$ cat src/rtl/pc_sequencer_pkg.sv
// Shared definitions for the program-counter sequencer.
//   - Address and stall-bus widths, per-stage stall indices, PC step.
//   - stall_vector(): priority encoder that maps stage stall requests
//     onto the six-bit stall bus (latest requesting stage wins).
package pc_sequencer_pkg;

  localparam int ADDR_W  = 32;
  localparam int STALL_W = 6;

  // Bit positions on the stall bus, one per pipeline stage.
  localparam int STALL_PC  = 0;
  localparam int STALL_IF  = 1;
  localparam int STALL_ID  = 2;
  localparam int STALL_EX  = 3;
  localparam int STALL_MEM = 4;
  localparam int STALL_WB  = 5;

  localparam logic [ADDR_W-1:0] PC_STEP = 32'd4;

  // A stall in a later stage freezes every earlier stage as well, so the
  // vector is a thermometer code ending at the requesting stage. MEM and WB
  // are never frozen; they only receive bubbles.
  function automatic logic [STALL_W-1:0] stall_vector(input logic req_if,
                                                      input logic req_id,
                                                      input logic req_ex);
    logic [STALL_W-1:0] v;
    v = '0;
    if (req_ex) begin
      v[STALL_EX:STALL_PC] = '1;
    end else if (req_id) begin
      v[STALL_ID:STALL_PC] = '1;
    end else if (req_if) begin
      v[STALL_IF:STALL_PC] = '1;
    end
    v[STALL_MEM] = 1'b0;
    v[STALL_WB]  = 1'b0;
    return v;
  endfunction

endpackage

$ cat src/rtl/pc_perf_counter.sv
// Performance counters for the PC sequencer.
// Ports:
//   clock        in   single clock, posedge
//   reset        in   synchronous, active-high; clears both counters
//   count_cycle  in   sequencer is out of reset: count this cycle
//   count_stall  in   PC is frozen this cycle
//   cycle_count  out  cycles spent outside reset (wraps)
//   stall_count  out  cycles with the PC frozen (wraps)
module pc_perf_counter #(
  parameter int WIDTH = 32
) (
  input  logic             clock,
  input  logic             reset,
  input  logic             count_cycle,
  input  logic             count_stall,
  output logic [WIDTH-1:0] cycle_count,
  output logic [WIDTH-1:0] stall_count
);

  always_ff @(posedge clock) begin
    if (reset) begin
      cycle_count <= '0;
      stall_count <= '0;
    end else begin
      if (count_cycle) cycle_count <= cycle_count + 1'b1;
      if (count_stall) stall_count <= stall_count + 1'b1;
    end
  end

endmodule

$ cat src/rtl/pc_sequencer.sv
// Program-counter sequencer: chooses the next fetch address (sequential,
// branch, exception), drives per-stage stall and pipeline flush controls, and
// holds a taken branch that resolves while instruction fetch is stalled.
// Optional feature macro: PC_SEQ_PERF_COUNTER_EN adds cycle/stall counters.
// Ports:
//   clock              in   single clock, posedge
//   reset              in   synchronous, active-high
//   stall_request_if   in   instruction memory not ready (freeze PC, IF)
//   stall_request_id   in   load-use hazard (freeze PC..ID)
//   stall_request_ex   in   multi-cycle EX op (freeze PC..EX)
//   branch_request     in   taken branch resolved in ID this cycle
//   branch_target      in   branch destination, valid with branch_request
//   exception_request  in   precise exception from MEM
//   program_counter    out  current fetch address (registered)
//   chip_enable        out  instruction memory enable (registered)
//   stall              out  [0]=PC [1]=IF [2]=ID [3]=EX [4]=MEM [5]=WB (comb.)
//   flush              out  one-cycle pulse clearing pipeline registers
//   branch_pending     out  a captured branch target awaits the PC
//   cycle_count        out  (PC_SEQ_PERF_COUNTER_EN) cycles out of reset
//   stall_count        out  (PC_SEQ_PERF_COUNTER_EN) cycles with PC frozen
module pc_sequencer
  import pc_sequencer_pkg::*;
#(
  parameter logic [ADDR_W-1:0] RESET_VECTOR     = 32'h0000_0000,
  parameter logic [ADDR_W-1:0] EXCEPTION_VECTOR = 32'h0000_0020
`ifdef PC_SEQ_PERF_COUNTER_EN
  ,
  parameter int                COUNTER_WIDTH    = 32
`endif
) (
  input  logic               clock,
  input  logic               reset,
  input  logic               stall_request_if,
  input  logic               stall_request_id,
  input  logic               stall_request_ex,
  input  logic               branch_request,
  input  logic [ADDR_W-1:0]  branch_target,
  input  logic               exception_request,
  output logic [ADDR_W-1:0]  program_counter,
  output logic               chip_enable,
  output logic [STALL_W-1:0] stall,
  output logic               flush,
  output logic               branch_pending
`ifdef PC_SEQ_PERF_COUNTER_EN
  ,
  output logic [COUNTER_WIDTH-1:0] cycle_count,
  output logic [COUNTER_WIDTH-1:0] stall_count
`endif
);

  typedef enum logic [1:0] {
    S_RESET = 2'd0,
    S_RUN   = 2'd1,
    S_WAIT  = 2'd2,
    S_FLUSH = 2'd3
  } state_e;

  state_e            state;
  logic [ADDR_W-1:0] pending_target;

  // Stall bus is forced quiet before the first fetch and during the flush
  // pulse: the pipeline is being emptied, so nothing may be frozen.
  always_comb begin
    // NOTE: every combinationally assigned signal gets a default first so no
    // path through the block can leave it unassigned (which would be a latch).
    stall = '0;
    if (state != S_RESET && !flush) begin
      stall = stall_vector(stall_request_if, stall_request_id, stall_request_ex);
    end
  end

  // NOTE: all state below uses non-blocking assignments so every register
  // samples the pre-edge values, independent of statement order.
  always_ff @(posedge clock) begin
    if (reset) begin
      state           <= S_RESET;
      program_counter <= RESET_VECTOR;
      chip_enable     <= 1'b0;
      flush           <= 1'b0;
      branch_pending  <= 1'b0;
      // NOTE: pending_target is a data register qualified by branch_pending,
      // so it is deliberately left out of reset.
    end else begin
      flush <= 1'b0;
      if (state == S_RESET) begin
        // PC already holds RESET_VECTOR, so the first fetch uses it.
        state       <= S_RUN;
        chip_enable <= 1'b1;
      end else if (exception_request) begin
        state           <= S_FLUSH;
        program_counter <= EXCEPTION_VECTOR;
        flush           <= 1'b1;
        branch_pending  <= 1'b0;
      end else begin
        case (state)
          S_RUN:   if (stall_request_if) state <= S_WAIT;
          S_WAIT:  if (!stall_request_if) state <= S_RUN;
          default: state <= S_RUN;
        endcase

        if (stall[STALL_PC]) begin
          // Only an IF-only stall lets ID retire the branch; a frozen ID will
          // present the same branch again once it is released.
          if (branch_request && !stall[STALL_ID]) begin
            pending_target <= branch_target;
            branch_pending <= 1'b1;
          end
        end else if (branch_pending) begin
          program_counter <= pending_target;
          branch_pending  <= 1'b0;
        end else if (branch_request) begin
          program_counter <= branch_target;
        end else begin
          program_counter <= program_counter + PC_STEP;
        end
      end
    end
  end

`ifdef PC_SEQ_PERF_COUNTER_EN
  pc_perf_counter #(
    .WIDTH (COUNTER_WIDTH)
  ) u_perf (
    .clock       (clock),
    .reset       (reset),
    .count_cycle (state != S_RESET),
    .count_stall (stall[STALL_PC]),
    .cycle_count (cycle_count),
    .stall_count (stall_count)
  );
`endif

endmodule
$ cat config.mk
export PLATFORM = ihp-sg13g2
export DESIGN_NAME = pc_sequencer
export DESIGN_NICKNAME = d
export VERILOG_FILES = /design/src/rtl/pc_sequencer_pkg.sv /design/src/rtl/pc_perf_counter.sv /design/src/rtl/pc_sequencer.sv
export SDC_FILE = /design/constraint.sdc
export NUM_CORES = 1
export LEC_CHECK = 0
export BUFFER_PORTS_ARGS = -buffer_cell sg13g2_buf_2
export CAP_MARGIN = 0
export CORE_ASPECT_RATIO = 0.6
export CORE_UTILIZATION = 31
export DETAILED_ROUTE_END_ITERATION = 8
export PLACE_DENSITY = 0.61
export SETUP_SLACK_MARGIN = 0.3
export SLEW_MARGIN = 20
export SYNTH_ARGS = -nofsm -noshare
export SYNTH_HDL_FRONTEND = slang
export SYNTH_HIERARCHICAL = 1
export SYNTH_SLANG_ARGS = --single-unit
$ cat constraint.sdc
create_clock -name clock -period 1.2 [get_ports clock]
set_input_delay 0.18 -clock clock [delete_from_list [all_inputs] [get_ports clock]]
set_output_delay 0.18 -clock clock [all_outputs]
set_load 0.1 [all_outputs]
==> results of run 1 <==
[flip-flops by register name (all words and copies together) (netlist names)]
signal	count
state	2
branch_pending	1
flush	1
chip_enable	1
pending_target	32
program_counter	32
[critical path, delay by kind of cell, from the launching register on]
| family | cells | cell delay (ns) |
|---|---|---|
| buffers and inverters | 1 | 0.07 |
| AND/OR/NAND/NOR | 3 | 0.59 |
| flip-flops | 1 | 0.19 |
| AO/OA/AOI/OAI | 2 | 0.31 |
[where the power goes]
part	switching [mW]	total, mW	internal (mW)
clock	0.899	2.96	2.06
sequential	0.113	3.57	3.45
combinational	0.769	1.50	0.731
total	1.78	8.03	6.24
[synthesized netlist by cell type, types with 7 or more instances]
cell,instances
inv_1,26
nor3_1,11
and2_1,14
nand2_1,22
o21ai_1,54
nand4_1,15
nor2b_1,8
a21oi_1,30
dfrbpq_1,69
nand2b_1,26
a21o_1,9
buf_1,14
a22oi_1,23
mux2_1,33
buf_2,22
nand3_1,15
a221oi_1,9
and4_1,11
buf_8,7
nor2_1,21
[through the flow]
stage,worst slack (ns),util [%],cells
after floorplan,-0.191,-,544
after global placement,-0.127,39.8,686
after detailed placement,-0.162,39.8,686
after CTS,-0.0485,51.0,758
after global routing,-0.151,53.5,777
final,-0.0983,53.5,777
[path summary, 6_finish.rpt]
| path | start | endpoint | cells after the start | slack [ns] |
|---|---|---|---|---|
| setup / recovery | program_counter[15]$_SDFFE_PP0P_ | program_counter[29]$_SDFFE_PP0P_ | 6 | -0.1 |
| hold / removal | branch_target[15] | pending_target[15]$_DFFE_PP_ | 2 | 0.08 |
| setup reg to reg | program_counter[15]$_SDFFE_PP0P_ | program_counter[29]$_SDFFE_PP0P_ | 6 | -0.1 |
| hold reg to reg | chip_enable$_SDFFE_PP0P_ | chip_enable$_SDFFE_PP0P_ | 2 | 0.30 |
[layer usage]
metal | vias to the layer above | wire length [µm] | track usage [%]
Metal4 | 0 | 484 | 0.0595
Metal1 | 2280 | - | -
Metal3 | 112 | 9910 | 13.3
Metal2 | 1973 | 10700 | 17.4
Metal5 | - | 0 | 0
[logic make-up after synthesis]
logic type | synth area share [%]
AND/OR/NAND/NOR | 22.0
AO/OA/AOI/OAI | 16.7
flip-flops | 44.5
multiplexers | 7.87
buffers and inverters | 7.99
XOR/XNOR | 0.764
other | 0.191
[area by class of cell]
| class | instances | share of cell area, % |
|---|---|---|
| clock buffer | 21 | 6.15 |
| clock inverter | 11 | 0.473 |
| tie | 71 | 4.07 |
| multi-input combinational | 335 | 29.5 |
| timing repair buffer | 244 | 31.4 |
| inverter | 26 | 1.23 |
| sequential | 69 | 27.2 |
[timing repair]
action	CTS	global route
resized for setup	197	52
pin swaps	57	28
setup buffers	40	19
setup endpoints to repair	103	103
==> metrics.cfg, run 1 <==
[status]
status=finished, violations left
violations=max-fanout violations, negative setup slack

[sta]
hold_viol=0
min_period_ns=1.30
fin_skew_ns=0.0148
setup_viol=15
tns_ns=-0.743
period_share_pct=108
drv_fanout=1
hold_slack_ns=0.0782
slew_viol_final=0
max_freq_mhz=770
finalWorstSetupSlack_ns=-0.0983
rsz0062_at_grt=true
worst_pin_slew_ns=0.255
slew_headroom_pct=89.8

[power]
finalPower_mw=8.03
leakage_nw=826
p_per_area_nw_per_um2=635
irDropWorstVdd_mv=16.5

[synth]
synth_top_flop_cell=dfrbpq_1
synth_area_leaders=dfrbpq_1 (44%), mux2_1 (7.9%), o21ai_1 (6.4%)
synth_cell_types=34
yosys_warnings=3
netlist_area_um2=7600
yosysSeqAreaShare_pct=44.5
syn_inst=475
yosysTopAreaCell=dfrbpq_1
yosysTopAreaCellShare_pct=44.5
ys_ff_latch=69
syn_area_per_cell_um2=16.0

[route]
first_iter_violations=200
first_pass_iters=4
via_per_inst=5.62
wl_per_cell_um=27.2
drt_wl_total_um=21100
ant_nets=0
num_vias=4365
drc=0

[hold_path]
hold_path.class=primary input to flip-flop

[critical_path]
slowest_delay_ns=0.25
cp.required_ns=1.37
endpoint_kind=flip-flop
crit_type=flip-flop to flip-flop
critPathSlowestCell=and4_2
crit_fanout=4
startpoint_type=flip-flop
crit_chain=buf_8, and4_1, and4_2, nand4_1, a221oi_1, o21ai_1
critPathArrivalTime_ns=1.47

[layout]
fin_area_um2=12600
insertedDiodeCount=0
syn2layout_area_growth_pct=66.3
multiInputGateArea_um2=3730
final_common_cell=buf_1
drive_above_1_share_pct=31.1
layout.nets=803
mostFrequentLayoutCells=buf_1 (89), tiehi (69), buf_2 (62)
nFillCells=1268
layout.area.seq_um2=3440

[grt]
overflow=0
grtUsageTotal_pct=7.60
grt_pass1_wl_um=31600
antenna_found_initial=0
grt_max_degree=17
grt_pass1_vias=4538

[run]
drv_cap=0

[placed_design]
io_buffers=77
dpl-instance-area_um2=9410
place_congestion=0.513
hpwl_um=15600

[clocking]
clkTransAtPathRegs_ns=0.03
cts_hold_buf=0
tritoncts=done
clockBufferDepth=2
root_buffer=buf_8
cts.sinks=69
numCtsBuffers=17
clk_latency_ns=0.30
htree_levels=4

[floorplan]
rows=31
tap_cells=0
die_x_um=237
io_pins=80
start_util_pct=32.2
core_um2=23600
die-area_um2=37100
die_y_um=156

(Power assumes the default switching activity.)
==> inputs of run 2 (changes only) <==
--- a/config.mk
+++ b/config.mk
@@ -9,8 +9,9 @@
 export CAP_MARGIN = 0
 export CORE_ASPECT_RATIO = 0.6
 export CORE_UTILIZATION = 31
+export CTS_BUF_LIST = sg13g2_buf_4 sg13g2_buf_8
 export DETAILED_ROUTE_END_ITERATION = 8
-export PLACE_DENSITY = 0.61
+export PLACE_DENSITY = 0.59
 export SETUP_SLACK_MARGIN = 0.3
 export SLEW_MARGIN = 20
 export SYNTH_ARGS = -nofsm -noshare
==> constraint.sdc (replaced) <==
create_clock -name clock -period 1.25 [get_ports clock]
set_input_delay 0.1875 -clock clock [delete_from_list [all_inputs] [get_ports clock]]
set_output_delay 0.1875 -clock clock [all_outputs]
set_load 0.1 [all_outputs]
==> run 2 against run 1 <==
The run ends with max-fanout violations unresolved. Clock power decreased by 42%. Non-clock buffer count decreased by 22. Combinational power decreased by 22%. Critical path depth increased by 1. Sequential power decreased by 4%. Via count decreased by 2.2%. First-iteration DRC count increased by 23%. Register-to-register slack improved by 0.099 ns. Maximum frequency increased by 3.9%. Die area unchanged. Count of clock-buffer cells in the layout decreased by 4. Worst hold slack improved by 0.073 ns.
==> metrics.cfg, run 2 (synthesized netlist as in run 1, its figures left out) <==
[sta]
finalWorstSetupSlack_ns=0.000827
tns_ns=0
setup_viol=0
hold_viol=0
rsz0062_at_grt=true
fin_skew_ns=0.00475
slew_viol_final=0
slew_headroom_pct=91.0
worst_pin_slew_ns=0.225
min_period_ns=1.25
period_share_pct=99.9
max_freq_mhz=801
drv_fanout=1

[grt]
overflow=0
grt_pass1_vias=4544
grtUsageTotal_pct=7.42
grt_max_degree=17
grt_pass1_wl_um=31100
antenna_found_initial=0

[layout]
syn2layout_area_growth_pct=47.1
fin_cells=754
reg.largest.list=pending_target (32), program_counter (32), state (2)
mostFrequentLayoutCells=buf_1 (82), buf_2 (78), tiehi (69)
final_common_cell=buf_1
drive_above_1_share_pct=29.2
nFillCells=1436
layout.nets=781
insertedDiodeCount=0

[clocking]
root_buffer=buf_8
tritoncts=done
htree_levels=4
clkTransAtPathRegs_ns=0.03
clk_latency_ns=0.23
numCtsBuffers=17
cts.sinks=69
clockBufferDepth=2

[critical_path]
r2r_cells=7
crit_buf_inv=2
cp_top_family=simple AND/OR/NAND/NOR gates
rr_endpoint=program_counter[22]$_SDFFE_PP0P_
critPathArrivalTime_ns=1.36
crit_chain=and4_1, and4_2, buf_2, buf_8, nand4_1, o21ai_1, a21o_1
slowest_delay_ns=0.23
crit_fanout=4
cp.required_ns=1.36
crit_start=program_counter[14]$_SDFFE_PP0P_
endpoint_kind=flip-flop
critPathSlowestCell=and4_2
regToRegSetupSlack_ns=0.0008
worstSetupEndpoint=program_counter[22]$_SDFFE_PP0P_
path_depth=7
crit_type=flip-flop to flip-flop
startpoint_type=flip-flop
worstReg2RegStart=program_counter[14]$_SDFFE_PP0P_

[placed_design]
io_buffers=77
place_ws_ns=-0.0967
place_congestion=0.508
dp_cells=672
hpwl_um=15400

[route]
num_vias=4267
wl_per_cell_um=27.1
ant_nets=0
via_per_inst=5.66
first_pass_iters=4
drt_wl_total_um=20400
first_iter_violations=246
drc=0

[floorplan]
die_y_um=156
rows=31
core_um2=23600
tap_cells=0
die-area_um2=37100
start_util_pct=32.2
io_pins=80
die_x_um=237

[run]
drv_cap=0

[hold_path]
hold_path.class=primary input to flip-flop

[status]
status=finished, violations left
violations=max-fanout violations

[power]
finalPower_mw=6.30
leakage_nw=856
irDropWorstVdd_mv=6.33
p_per_area_nw_per_um2=563

run 2: changes by cell type in the layout (fill, tap and decap cells not counted), moves of 4 or more:
cell,before,now
dfrbpq_1,37,41
dfrbpq_2,32,28
buf_16,45,11
buf_2,62,78
buf_1,89,82
run 2: what timing repair did:
item / 4_1_cts / 5_1_grt
setup buffers: 38 / 13
pin swaps: 47 / 27
hold buffers: 0 / 0
endpoints found under the setup margin: 84 / 85
gates resized for setup: 97 / 46
run 2: through the flow:
step	hold WS (ns)	utilization, %	instance area, µm²
floorplan	0.273	-	8430
detailed placement	0.279	39.3	9280
CTS	0.138	45.1	10700
global route	0.131	47.3	11200
global placement	0.284	39.3	9280
finish	0.151	47.3	11200
run 2: report_power, final:
group / switching [mW] / internal, mW
logic: 0.692 / 0.474
registers: 0.0982 / 3.31
clock network: 0.698 / 1.02
total: 1.49 / 4.81
run 2: final cells by class:
type | instances | area [µm²] | area share, %
inverters | 26 | 158 | 1.41
tie cells | 71 | 515 | 4.61
repair buffers | 222 | 2880 | 25.7
clock buffers | 17 | 401 | 3.59
clock inverters | 14 | 76.2 | 0.681
flip-flops and latches | 69 | 3430 | 30.7
multi-input cells | 335 | 3720 | 33.3
run 2: how the worst min path moves through the flow:
stage | startpoint | endpoint | slack (ns) | cells after the start
2_1_floorplan | pending_target[31]$_DFFE_PP_ | pending_target[31]$_DFFE_PP_ | 0.27 | 2
3_3_place_gp | chip_enable$_SDFFE_PP0P_ | chip_enable$_SDFFE_PP0P_ | 0.28 | 2
3_5_place_dp | chip_enable$_SDFFE_PP0P_ | chip_enable$_SDFFE_PP0P_ | 0.28 | 2
4_1_cts | branch_target[31] | pending_target[31]$_DFFE_PP_ | 0.14 | 3
5_1_grt | branch_target[30] | pending_target[30]$_DFFE_PP_ | 0.13 | 2
6_report | branch_target[31] | pending_target[31]$_DFFE_PP_ | 0.15 | 3
run 2: routing by layer:
layer	global-route usage, %	wire length (µm)	vias up
Metal3	13.6	9930	102
Metal4	0.107	539	2
Metal5	0	1	-
Metal1	-	-	2223
Metal2	16.2	9970	1940
run 2: tightest hold or removal path: cells and delay by family:
family	cells	cell delay [ns]
AO/OA/AOI/OAI	1	0.06
buffers and inverters	2	0.10
==> inputs of run 3 (changes only) <==
--- a/config.mk
+++ b/config.mk
@@ -8,10 +8,10 @@
 export BUFFER_PORTS_ARGS = -buffer_cell sg13g2_buf_2
 export CAP_MARGIN = 0
 export CORE_ASPECT_RATIO = 0.6
-export CORE_UTILIZATION = 31
+export CORE_UTILIZATION = 58
 export CTS_BUF_LIST = sg13g2_buf_4 sg13g2_buf_8
 export DETAILED_ROUTE_END_ITERATION = 8
-export PLACE_DENSITY = 0.59
+export PLACE_DENSITY = 0.93
 export SETUP_SLACK_MARGIN = 0.3
 export SLEW_MARGIN = 20
 export SYNTH_ARGS = -nofsm -noshare
==> run 3 against run 2 <==
The flow finishes with violations (max-fanout violations, negative setup slack). Largest power group unchanged. Flip-flop and latch count is the same. Core utilization increased by 44 points. Setup slack got worse by 0.16 ns. Total power rose by 5.5%. Combinational power up 19%. Count of clock-buffer cells in the layout unchanged. Die area fell by 39%. Sequential power about the same. Register-to-register slack lost 0.16 ns. Critical endpoint is now program_counter[29]$_SDFFE_PP0P_. Critical path depth shrank 1.
==> metrics.cfg, run 3 (synthesized netlist as in run 1, its figures left out) <==
[critical_path]
critPathArrivalTime_ns=1.49
worstReg2RegStart=program_counter[9]$_SDFFE_PP0P_
crit_fanout=6
regToRegSetupSlack_ns=-0.15
startpoint_type=flip-flop
crit_start=program_counter[9]$_SDFFE_PP0P_
endpoint_kind=flip-flop
worstSetupEndpoint=program_counter[29]$_SDFFE_PP0P_
cp.required_ns=1.34
r2r_cells=6
crit_type=flip-flop to flip-flop
rr_endpoint=program_counter[29]$_SDFFE_PP0P_

[grt]
antenna_found_initial=0
overflow=0
grt_pass1_wl_um=35400
grt_max_degree=17
grtUsageTotal_pct=14.0
grt_pass1_vias=4915

[floorplan]
rows=23
start_util_pct=59.4
core_um2=12800
io_pins=80
die_x_um=183
die-area_um2=22600
tap_cells=0
die_y_um=124

[route]
num_vias=5866
via_per_inst=7.51
first_pass_iters=7
ant_nets=0
drt_wl_total_um=31600
drc=0
first_iter_violations=816
wl_per_cell_um=40.5

[power]
intPower_mw=4.89
p_per_area_nw_per_um2=567
pwr-share-comb_pct=20.9
pwr-share-seq_pct=51.8
leakage_nw=216
clock_power_share_pct=27.2
power_switching_mw=1.76
irDropWorstVdd_mv=15.5
switching_share_pct=26.4

[status]
status=finished, violations left
violations=max-fanout violations, negative setup slack

[placed_design]
place_congestion=0.532
hpwl_um=14400
dp_cells=657
io_buffers=77
place_ws_ns=-0.0591

[sta]
drv_fanout=1
worst_pin_slew_ns=0.285
rsz0062_at_grt=true
slew_headroom_pct=88.6
period_share_pct=112
slew_viol_final=0
max_freq_mhz=712
min_period_ns=1.40
setup_viol=24
finalWorstSetupSlack_ns=-0.154
hold_viol=0
fin_skew_ns=0.0123

[layout]
final_common_cell=buf_2
mostFrequentLayoutCells=buf_2 (94), buf_1 (79), tiehi (69)
nFillCells=272
drive_above_1_share_pct=33.3
layout.nets=807
syn2layout_area_growth_pct=54.0
fin_cells=781
insertedDiodeCount=0
reg.largest.list=pending_target (32), program_counter (32), state (2)

[hold_path]
hold_path.class=primary input to flip-flop

[clocking]
clockBufferDepth=2
htree_levels=4
clk_latency_ns=0.24
clkTransAtPathRegs_ns=0.04
numCtsBuffers=17
root_buffer=buf_8
cts_hold_buf=0
tritoncts=done
cts.sinks=69

[run]
drv_cap=0

## run 3: cell count changes in the layout (fill, tap and decap cells not counted), sizes merged
| cell | before | now |
|---|---|---|
| buf | 239 | 265 |
| inv | 40 | 41 |
## run 3: cell type report
type                    count  area [µm²]  area share [%]
clock buffers              17         401            3.42
clock inverters            15        81.6           0.697
inverters                  26         156            1.33
multi-input cells         335        3780            32.3
flip-flops and latches     69        3430            29.3
tie cells                  71         515            4.40
repair buffers            248        3350            28.6
## run 3: worst min-delay path by stage
| stage | startpoint | to | slack, ns | depth (start not counted) |
|---|---|---|---|---|
| finish | branch_target[7] | pending_target[7]$_DFFE_PP_ | 0.15 | 2 |
| CTS | branch_target[6] | pending_target[6]$_DFFE_PP_ | 0.15 | 2 |
| floorplan | pending_target[31]$_DFFE_PP_ | pending_target[31]$_DFFE_PP_ | 0.27 | 2 |
| detailed placement | chip_enable$_SDFFE_PP0P_ | chip_enable$_SDFFE_PP0P_ | 0.29 | 2 |
| global placement | chip_enable$_SDFFE_PP0P_ | chip_enable$_SDFFE_PP0P_ | 0.28 | 2 |
| global route | branch_target[7] | pending_target[7]$_DFFE_PP_ | 0.13 | 2 |
## run 3: power groups by stage
stage	sequential [mW]	combinational, mW	clock, mW
after global routing	3.45	1.43	1.88
after global placement	3.43	0.912	0
after detailed placement	3.44	0.938	0
final	3.44	1.39	1.81
after floorplan	3.67	0.460	0
after CTS	3.41	1.10	1.71
## run 3: timing repair
action                                  in CTS  in global routing
pin swaps                                   40                 48
setup buffers                               67                 25
endpoints found under the setup margin      83                 86
gates resized for setup                     92                113
## run 3: metrics by stage
step | hold WS (ns) | total power, mW | setup TNS (ns) | instance area [µm²] | util (%)
6_report | 0.151 | 6.64 | -1.71 | 11700 | 91.4
5_1_grt | 0.125 | 6.75 | -2.34 | 11700 | 91.4
4_1_cts | 0.146 | 6.22 | 0 | 10700 | 83.1
3_5_place_dp | 0.287 | 4.38 | -0.970 | 9130 | 71.3
3_3_place_gp | 0.283 | 4.34 | -0.0243 | 9130 | 71.3
2_1_floorplan | 0.273 | 4.13 | -1.03 | 8430 | -
## run 3: routing by layer
layer / vias to the layer above / global-route usage (%) / wire [µm]
Metal5: - / 0 / 315
Metal2: 2664 / 35.1 / 12300
Metal3: 856 / 19.7 / 11900
Metal1: 2280 / - / -
Metal4: 66 / 3.33 / 7070
## run 3: worst max-delay path, stage by stage, from the launching register on
cell and delay (ns):
dfrbpq_2 0.24, and4_1 0.22, and4_2 0.25, buf_2 0.14, and4_1 0.18, a21oi_1 0.08, o21ai_1 0.14
